===== config.mk =====
export PLATFORM = asap7
export DESIGN_NAME = pio_in_capture
export DESIGN_NICKNAME = d
export VERILOG_FILES = /design/src/rtl/pio_in_capture.sv
export SDC_FILE = /design/constraint.sdc
export NUM_CORES = 1
export LEC_CHECK = 0
export BUFFER_PORTS_ARGS = -buffer_cell BUFx4_ASAP7_75t_R
export CORE_MARGIN = 2
export CORE_UTILIZATION = 55
export CORNER = TC
export DETAILED_ROUTE_END_ITERATION = 10
export MAX_ROUTING_LAYER = M5
export PLACE_DENSITY = 0.82
export SLEW_MARGIN = 20
export SYNTH_ARGS = -nofsm -noshare
export SYNTH_HDL_FRONTEND = slang
export SYNTH_SLANG_ARGS = --single-unit

===== constraint.sdc =====
# times in ps, capacitances in fF
create_clock -name clk -period 340 [get_ports clk]
set_clock_uncertainty 15 [all_clocks]
set_input_delay 17 -clock clk [delete_from_list [all_inputs] [get_ports clk]]
set_output_delay 17 -clock clk [all_outputs]
set_load 1 [all_outputs]

===== src/rtl/pio_in_capture.sv =====
`default_nettype none
// +--------------------------------------------------------------------------+
// | pio_in_capture: synchronized, debounced parallel input port with per-bit |
// | edge capture, maskable level interrupt and an Avalon-MM register view.    |
// | Revision: 1.0                                                             |
// +--------------------------------------------------------------------------+
module pio_in_capture #(
  parameter int unsigned      WIDTH     = 11,
  parameter int unsigned      DEBOUNCE  = 4,
  parameter int unsigned      EDGE_MODE = 2,
  parameter logic [WIDTH-1:0] RESET_VAL = '0
) (
  input  logic             clk,
  input  logic             reset_n,
  input  logic [1:0]       address,
  input  logic             chipselect,
  input  logic             write_n,
  input  logic [31:0]      writedata,
  input  logic [WIDTH-1:0] in_port,
  output logic [31:0]      readdata,
  output logic             irq
);

  localparam int unsigned      CNT_W    = $clog2(DEBOUNCE + 1);
  localparam logic [CNT_W-1:0] CNT_LAST = CNT_W'(DEBOUNCE - 1);
  localparam logic [CNT_W-1:0] CNT_ONE  = CNT_W'(1);

  logic [WIDTH-1:0]            sync1_q, sync1_d;
  logic [WIDTH-1:0]            sync2_q, sync2_d;
  logic [WIDTH-1:0]            stable_q, stable_d;
  logic [WIDTH-1:0][CNT_W-1:0] cnt_q, cnt_d;
  logic [WIDTH-1:0]            irq_mask_q, irq_mask_d;
  logic [WIDTH-1:0]            edge_cap_q, edge_cap_d;
  logic [31:0]                 readdata_q, readdata_d;

  logic [WIDTH-1:0]            rise, fall, edge_evt, w1c;
  logic                        wr_en;
  logic                        unused_wdata;

  // Upper write-data bits beyond WIDTH carry no meaning.
  assign unused_wdata = ^writedata;

  // Debounce: a bit flips only after its counter would reach DEBOUNCE on
  // consecutive disagreeing samples; any agreement restarts qualification.
  always_comb begin
    sync1_d  = in_port;
    sync2_d  = sync1_q;
    stable_d = stable_q;
    cnt_d    = '0;
    for (int i = 0; i < WIDTH; i++) begin
      if (sync2_q[i] != stable_q[i]) begin
        if (cnt_q[i] == CNT_LAST) begin
          stable_d[i] = ~stable_q[i];
        end else begin
          cnt_d[i] = cnt_q[i] + CNT_ONE;
        end
      end
    end
  end

  always_comb begin
    rise = stable_d & ~stable_q;
    fall = ~stable_d & stable_q;
    if (EDGE_MODE == 0) begin
      edge_evt = rise;
    end else if (EDGE_MODE == 1) begin
      edge_evt = fall;
    end else begin
      edge_evt = rise | fall;
    end
  end

  // New edge events win over a same-cycle write-1-to-clear.
  always_comb begin
    wr_en      = chipselect & ~write_n;
    w1c        = (wr_en && address == 2'd3) ? writedata[WIDTH-1:0] : '0;
    edge_cap_d = (edge_cap_q & ~w1c) | edge_evt;
    irq_mask_d = (wr_en && address == 2'd2) ? writedata[WIDTH-1:0] : irq_mask_q;
  end

  always_comb begin
    readdata_d = '0;
    case (address)
      2'd0:    readdata_d = 32'(stable_q);
      2'd2:    readdata_d = 32'(irq_mask_q);
      2'd3:    readdata_d = 32'(edge_cap_q);
      default: readdata_d = '0;
    endcase
  end

  always_ff @(posedge clk or negedge reset_n) begin
    if (!reset_n) begin
      sync1_q    <= '0;
      sync2_q    <= '0;
      stable_q   <= RESET_VAL;
      cnt_q      <= '0;
      irq_mask_q <= '0;
      edge_cap_q <= '0;
      readdata_q <= '0;
    end else begin
      sync1_q    <= sync1_d;
      sync2_q    <= sync2_d;
      stable_q   <= stable_d;
      cnt_q      <= cnt_d;
      irq_mask_q <= irq_mask_d;
      edge_cap_q <= edge_cap_d;
      readdata_q <= readdata_d;
    end
  end

  assign readdata = readdata_q;
  assign irq      = |(edge_cap_q & irq_mask_q);

endmodule
`default_nettype wire

==> results of run 1 <==
==> sequential cells by signal, indices dropped and copies added (netlist names) <==
| register | flops |
|---|---|
| sync2_q | 11 |
| stable_q | 11 |
| cnt_q | 33 |
| sync1_q | 11 |
| readdata | 11 |
| irq_mask_q | 11 |
| edge_cap_q | 11 |
==> Yosys cell counts <==
cell         number  area share, %
NAND2x2           1           0.23
OA222x2           1           0.28
AND2x2           33            4.5
XOR2x2           22            5.6
BUFx6f            2           0.46
TIEHIx1           1          0.069
AO32x1           11            2.0
OA211x2          11            2.0
BUFx3             2           0.28
NOR2x1           11            1.5
AND3x1           11            1.5
AO21x1           11            1.5
AND5x1           11            2.0
INVx1            59            4.1
NAND2x1          12            1.7
AOI21x1          22            4.0
TIELOx1           1          0.069
AND4x1            1           0.16
DFFASRHQNx1      99             59
OA22x2            4           0.92
BUFx2            30            3.4
OR4x1            12            1.9
OAI22x1          11            2.5
==> cells by family after synthesis <==
family          after synthesis
other cells                   2
xor+xnor                     22
simple gates                 92
buf+inv                      93
flops                        99
compound gates               71
==> final timing paths <==
kind	to	slack, ps	depth (start not counted)
max	irq	64	4
min	irq_mask_q[7]	7	4
max reg2reg	cnt_q[14]	157	2
min reg2reg	sync2_q[4]	27	1
max in group asynchronous	stable_q[9]	195	6
min in group asynchronous	sync1_q[0]	8	5
==> power by group through the flow <==
stage	Sequential, mW	Clock [mW]	Combinational [mW]
2_1_floorplan	0.518	0	0.264
3_3_place_gp	0.529	0	0.305
3_5_place_dp	0.533	0	0.312
4_1_cts	0.523	0.199	0.326
5_1_grt	0.530	0.209	0.345
6_report	0.523	0.196	0.327
==> through the flow <==
step	instances	hold WS, ps	utilization, %	worst slack (ps)
after detailed placement	581	14.6	64.5	94.4
final	664	6.79	70.8	63.7
after global routing	664	2.42	70.8	56.6
after global placement	581	14.5	64.5	96.2
after floorplan	497	-19.2	-	171
after CTS	660	2.09	70.2	63.4
==> routing by layer <==
metal  wire length, um  up-vias  share of wire [%]
M4                 111       53                9.9
M1                   -     1521                  -
M7                   0        -                  0
M5                  54        0                4.8
M3                 582      261                 52
M6                   0        0                  0
M2                 369     2225                 33
==> worst min-delay path: stages <==
cell and delay [ps]:
BUFx2 14, BUFx4 28, AND5x1 38, AOI21x1 9
==> placed cells by master (no fill, tap or decap), drive strengths merged <==
cell type,count
TIEHI,99
AND3,11
AND5,11
AOI21,22
AND4,1
OA222,1
DFFASRHQN,99
NAND2,13
TIELO,21
AO32,11
OAI22,11
AO21,11
OA22,4
AND2,33
OA211,11
XOR2,22
OR4,12
BUF,120
INV,62
NOR2,11
==> cell type report <==
| class | instances | share of cell area [%] |
|---|---|---|
| tap | 78 | 2.87 |
| tie | 120 | 6.62 |
| clock inverter | 3 | 0.294 |
| multi-input combinational | 185 | 26.0 |
| inverter | 59 | 3.25 |
| timing repair buffer | 107 | 11.7 |
| clock buffer | 13 | 1.95 |
| sequential | 99 | 47.3 |
==> what timing repair did <==
action / in CTS / in global routing
hold endpoints to repair: 135 / 41
endpoints found under the setup margin: 0 / 0
resized for setup: 0 / 0
hold buffers: 63 / 3
==> flow_summary.yaml, run 1 <==
power_and_ir_drop:
  switching_share_pct: 31.8
  p_total_mw: 1.05
  powerDensity_mw_per_mm2: 13200
  clkPwrFrac_pct: 18.8
  p_leak_nw: 48.3
  seq_power_share_pct: 50.0
  netSwitchingPower_uw: 333
  p_int_uw: 714
  vdd_ir_drop_max_mv: 7.34
  combPwrFrac_pct: 31.3
grt:
  use_m2_pct: 13.1
  top_usage_layer: "M3"
  grt_pass1_wl_um: 1810
  grt_pass1_vias: 3875
  grt_max_degree: 87
  track_usage_pct: 8.46
  m4_usage_pct: 2.55
  m3_usage_pct: 13.5
  grt_overflow: 0
placed_design:
  place_congestion: 0.607
  port_buffers: 39
  place_area_um2: 72.3
  hpwl_um: 778
synthesis:
  yosysSeqAreaShare_pct: 59.1
  synth_compound_area_share_pct: 13.3
  ys.warnings.count: 1
  synth-xor-area-share_pct: 5.56
  syn_area_um2: 63.5
  avgSynthCellArea_um2: 0.167
  ys_ff_latch: 99
  yosys.area_share.simple_pct: 13.6
  synth_fa_ha_area_share_pct: 0
  synth_comb_area_leader: "simple AND/OR/NAND/NOR gates"
  synth.distinct_cells: 23
  syn_inst: 379
status:
  status: "completed"
detailed_routing:
  firstDrtPassIters: 3
  routed_via_density: 6.11
  wl_um: 1120
  drt_iter0_drc: 134
  drt_drc_violations_left: 0
  drt-wirelength-per-cell_um: 1.68
  drtAntennaViolNets: 0
  dr_total_vias: 4060
clock_network:
  clock-sinks: 99
  insertion_delay_ps: 67
  htree_levels: 3
  numCtsBuffers: 9
  cts_tree: "done"
  cts_buffer_depth: 2
  root_buffer: "BUFx4"
  clk_pin_slew_ps: 28
  cts_setup_buffers: 0
worst_setup_path:
  end_kind: "output port"
  cp_max_fo: 3
  cp_top_family: "flip-flops"
  criticalPathCategory: "register to output port"
  critPathRequiredTime_ps: 308
  max_stage_delay_ps: 73
  crit_start: "edge_cap_q[9]"
  arrival_ps: 244
  critPathLaunchType: "register"
  crit_slowest_cell: "DFFASRHQNx1"
  r2r-start: "stable_q[4]"
  path_buf_inv: 1
  path_cells: "OA22x2 > AND4x1 > NAND2x1 > BUFx4"
cells_and_area:
  antenna_cells: 0
  drive_gt1_share_pct: 33.3
  seq_area_um2: 37.5
  stdcell_area_um2: 79.3
  multi_input_comb_area_um2: 20.6
  fin_nets: 630
  syn2layout_area_growth_pct: 25.0
  nFillCells: 560
sta:
  setup_viol_count_final: 0
  min_period_over_period_pct: 81.3
  setup_tns_ps: 0
  finalCriticalPeriod_ps: 276
  max_freq_ghz: 3.62
  hold_viol: 0
  maxSlewViolCount: 0
  rsz0062_at_grt: "false"
  slew_headroom_pct: 61.8
  worst_pin_slew_ps: 122
floorplan:
  fp.dieH_um: 14.7
  num_rows: 39
  die_area_um2: 217
  start_util_pct: 56.6
  core_um2: 112
  die_width_um: 14.7
  ios: 82
hold_path:
  min_from: "chipselect"
  hold_path.class: "input port to register"
flow_run:
  drv_cap: 0
Power figures use the tool's default switching activity.
==> inputs of run 2 (changes only) <==
==> constraint.sdc (replaced) <==
# times in ps, capacitances in fF
create_clock -name clk -period 280 [get_ports clk]
set_clock_uncertainty 15 [all_clocks]
set_input_delay 14 -clock clk [delete_from_list [all_inputs] [get_ports clk]]
set_output_delay 14 -clock clk [all_outputs]
set_load 1 [all_outputs]
==> run 2 against run 1 <==
Net effect:
- hold slack lost 3.1 ps
- combinational power increased by 22%
- critical path depth is the same
- die area unchanged
- clock power barely moved
- sequential cell count unchanged
- largest power group unchanged
==> flow_summary.yaml, run 2 (synthesis gave the netlist of run 1 again) <==
clock_network:
  root_buffer: "BUFx4"
  cts_tree: "done"
  clock-sinks: 99
  cts_buffer_depth: 2
  numCtsBuffers: 9
  insertion_delay_ps: 64
  cts_setup_buffers: 0
  htree_levels: 3
  cts_resized: 0
  clk_pin_slew_ps: 25
detailed_routing:
  drt_iter0_drc: 136
  wl_um: 1130
  drt-wirelength-per-cell_um: 1.71
  firstDrtPassIters: 3
  dr_total_vias: 4067
  routed_via_density: 6.15
  drt_drc_violations_left: 0
  wl_m2_um: 379
  wl_m4_um: 104
  drtAntennaViolNets: 0
  route.m3.wl_um: 586
floorplan:
  die_area_um2: 217
  start_util_pct: 56.6
  core_um2: 112
  ios: 82
  die_width_um: 14.7
  num_rows: 39
  fp.dieH_um: 14.7
grt:
  grt_pass1_wl_um: 1840
  grt_max_degree: 47
  grt_overflow: 0
  grt_pass1_vias: 3874
  track_usage_pct: 8.63
worst_setup_path:
  path_cells: "OA22x2 > AND4x1 > NAND2x1 > BUFx4"
  max_stage_delay_ps: 71
  path_buf_inv: 1
  critPathRequiredTime_ps: 251
  critPathLaunchType: "register"
  criticalPathCategory: "register to output port"
  crit_slowest_cell: "DFFASRHQNx1"
  cp_max_fo: 3
  reg2reg_depth: 2
  r2r-end: "cnt_q[11]"
  r2r-start: "stable_q[3]"
  end_kind: "output port"
  cp_top_family: "flip-flops"
  arrival_ps: 239
  r2r_setup_slack_ps: 100
placed_design:
  port_buffers: 39
  place_congestion: 0.609
  hpwl_um: 793
sta:
  worst_pin_slew_ps: 206
  setup_tns_ps: 0
  rsz0062_at_grt: "false"
  slew_headroom_pct: 35.7
  hold_viol: 0
  maxSlewViolCount: 0
  max_freq_ghz: 3.74
  finalCriticalPeriod_ps: 268
  setup_viol_count_final: 0
  min_period_over_period_pct: 95.6
cells_and_area:
  largest_reg_flops: 33
  syn2layout_area_growth_pct: 23.7
  regMostFlops: "cnt_q"
  drive_gt1_share_pct: 32.9
  final_cell_mix: "DFFASRHQNx1 (99), TIEHIx1 (99), BUFx2 (68)"
  fin_nets: 629
  antenna_cells: 0
power_and_ir_drop:
  powerDensity_mw_per_mm2: 15700
  netSwitchingPower_uw: 393
  vdd_ir_drop_max_mv: 6.91
  combPwrFrac_pct: 32.3
  seq_power_share_pct: 51.6
  p_int_uw: 837
  clkPwrFrac_pct: 16.1
  p_leak_nw: 47.0
  p_total_mw: 1.23
  switching_share_pct: 32.0
status:
  status: "completed"
hold_path:
  hold_path.class: "input port to asynchronous set/reset pin"
flow_run:
  drv_cap: 0
## run 2: how the worst max path moves through the flow
stage                  startpoint       endpoint  slack, ps  depth (start not counted)
floorplan             stable_q[0]       cnt_q[2]        111                          2
global placement       address[1]  irq_mask_q[8]         59                          4
detailed placement     address[0]  edge_cap_q[9]         57                          4
CTS                 edge_cap_q[4]            irq         11                          4
global route        edge_cap_q[9]            irq          3                          4
finish              edge_cap_q[9]            irq         12                          4
## run 2: repair_timing
item	CTS	global route
hold endpoints to repair	84	0
setup endpoints to repair	0	0
hold buffers	63	0
## run 2: routing by layer
layer / global-route usage (%) / up-vias / share of wire [%]
M1: - / 1517 / -
M2: 13.9 / 2238 / 33
M3: 13.8 / 259 / 52
M4: 1.91 / 53 / 9.2
M5: 2.78 / 0 / 5.4
M6: - / 0 / 0
M7: - / - / 0
## run 2: per-stage QoR
stage | instance area (um2) | worst slack, ps | hold slack, ps | utilization, % | std cells
finish | 78.5 | 12.3 | 3.70 | 70.1 | 661
global route | 78.5 | 3.10 | 0.905 | 70.1 | 661
CTS | 78.5 | 10.9 | 1.95 | 70.1 | 661
detailed placement | 72.6 | 57.0 | 11.6 | 64.8 | 584
global placement | 72.6 | 59.4 | 11.5 | 64.8 | 584
floorplan | 68.6 | 111 | -22.2 | - | 497
## run 2: worst register-to-register path, stage by stage (launching register included)
cell and delay (ps):
DFFASRHQNx1 75, XOR2x2 45, OA211x2 28
## run 2: final cells by class
class | count | area, um2
flip-flops and latches | 99 | 37.5
fillers | 538 | 33.5
multi-input cells | 185 | 20.6
repair buffers | 106 | 8.98
tie cells | 120 | 5.25
inverters | 59 | 2.58
well taps | 78 | 2.27
clock buffers | 14 | 1.28
## run 2: power groups by stage
| stage | sequential [mW] | clock [mW] | combinational (mW) |
|---|---|---|---|
| floorplan | 0.629 | 0 | 0.321 |
| global placement | 0.641 | 0 | 0.373 |
| detailed placement | 0.646 | 0 | 0.382 |
| CTS | 0.634 | 0.200 | 0.398 |
| global route | 0.643 | 0.212 | 0.418 |
| finish | 0.635 | 0.198 | 0.398 |
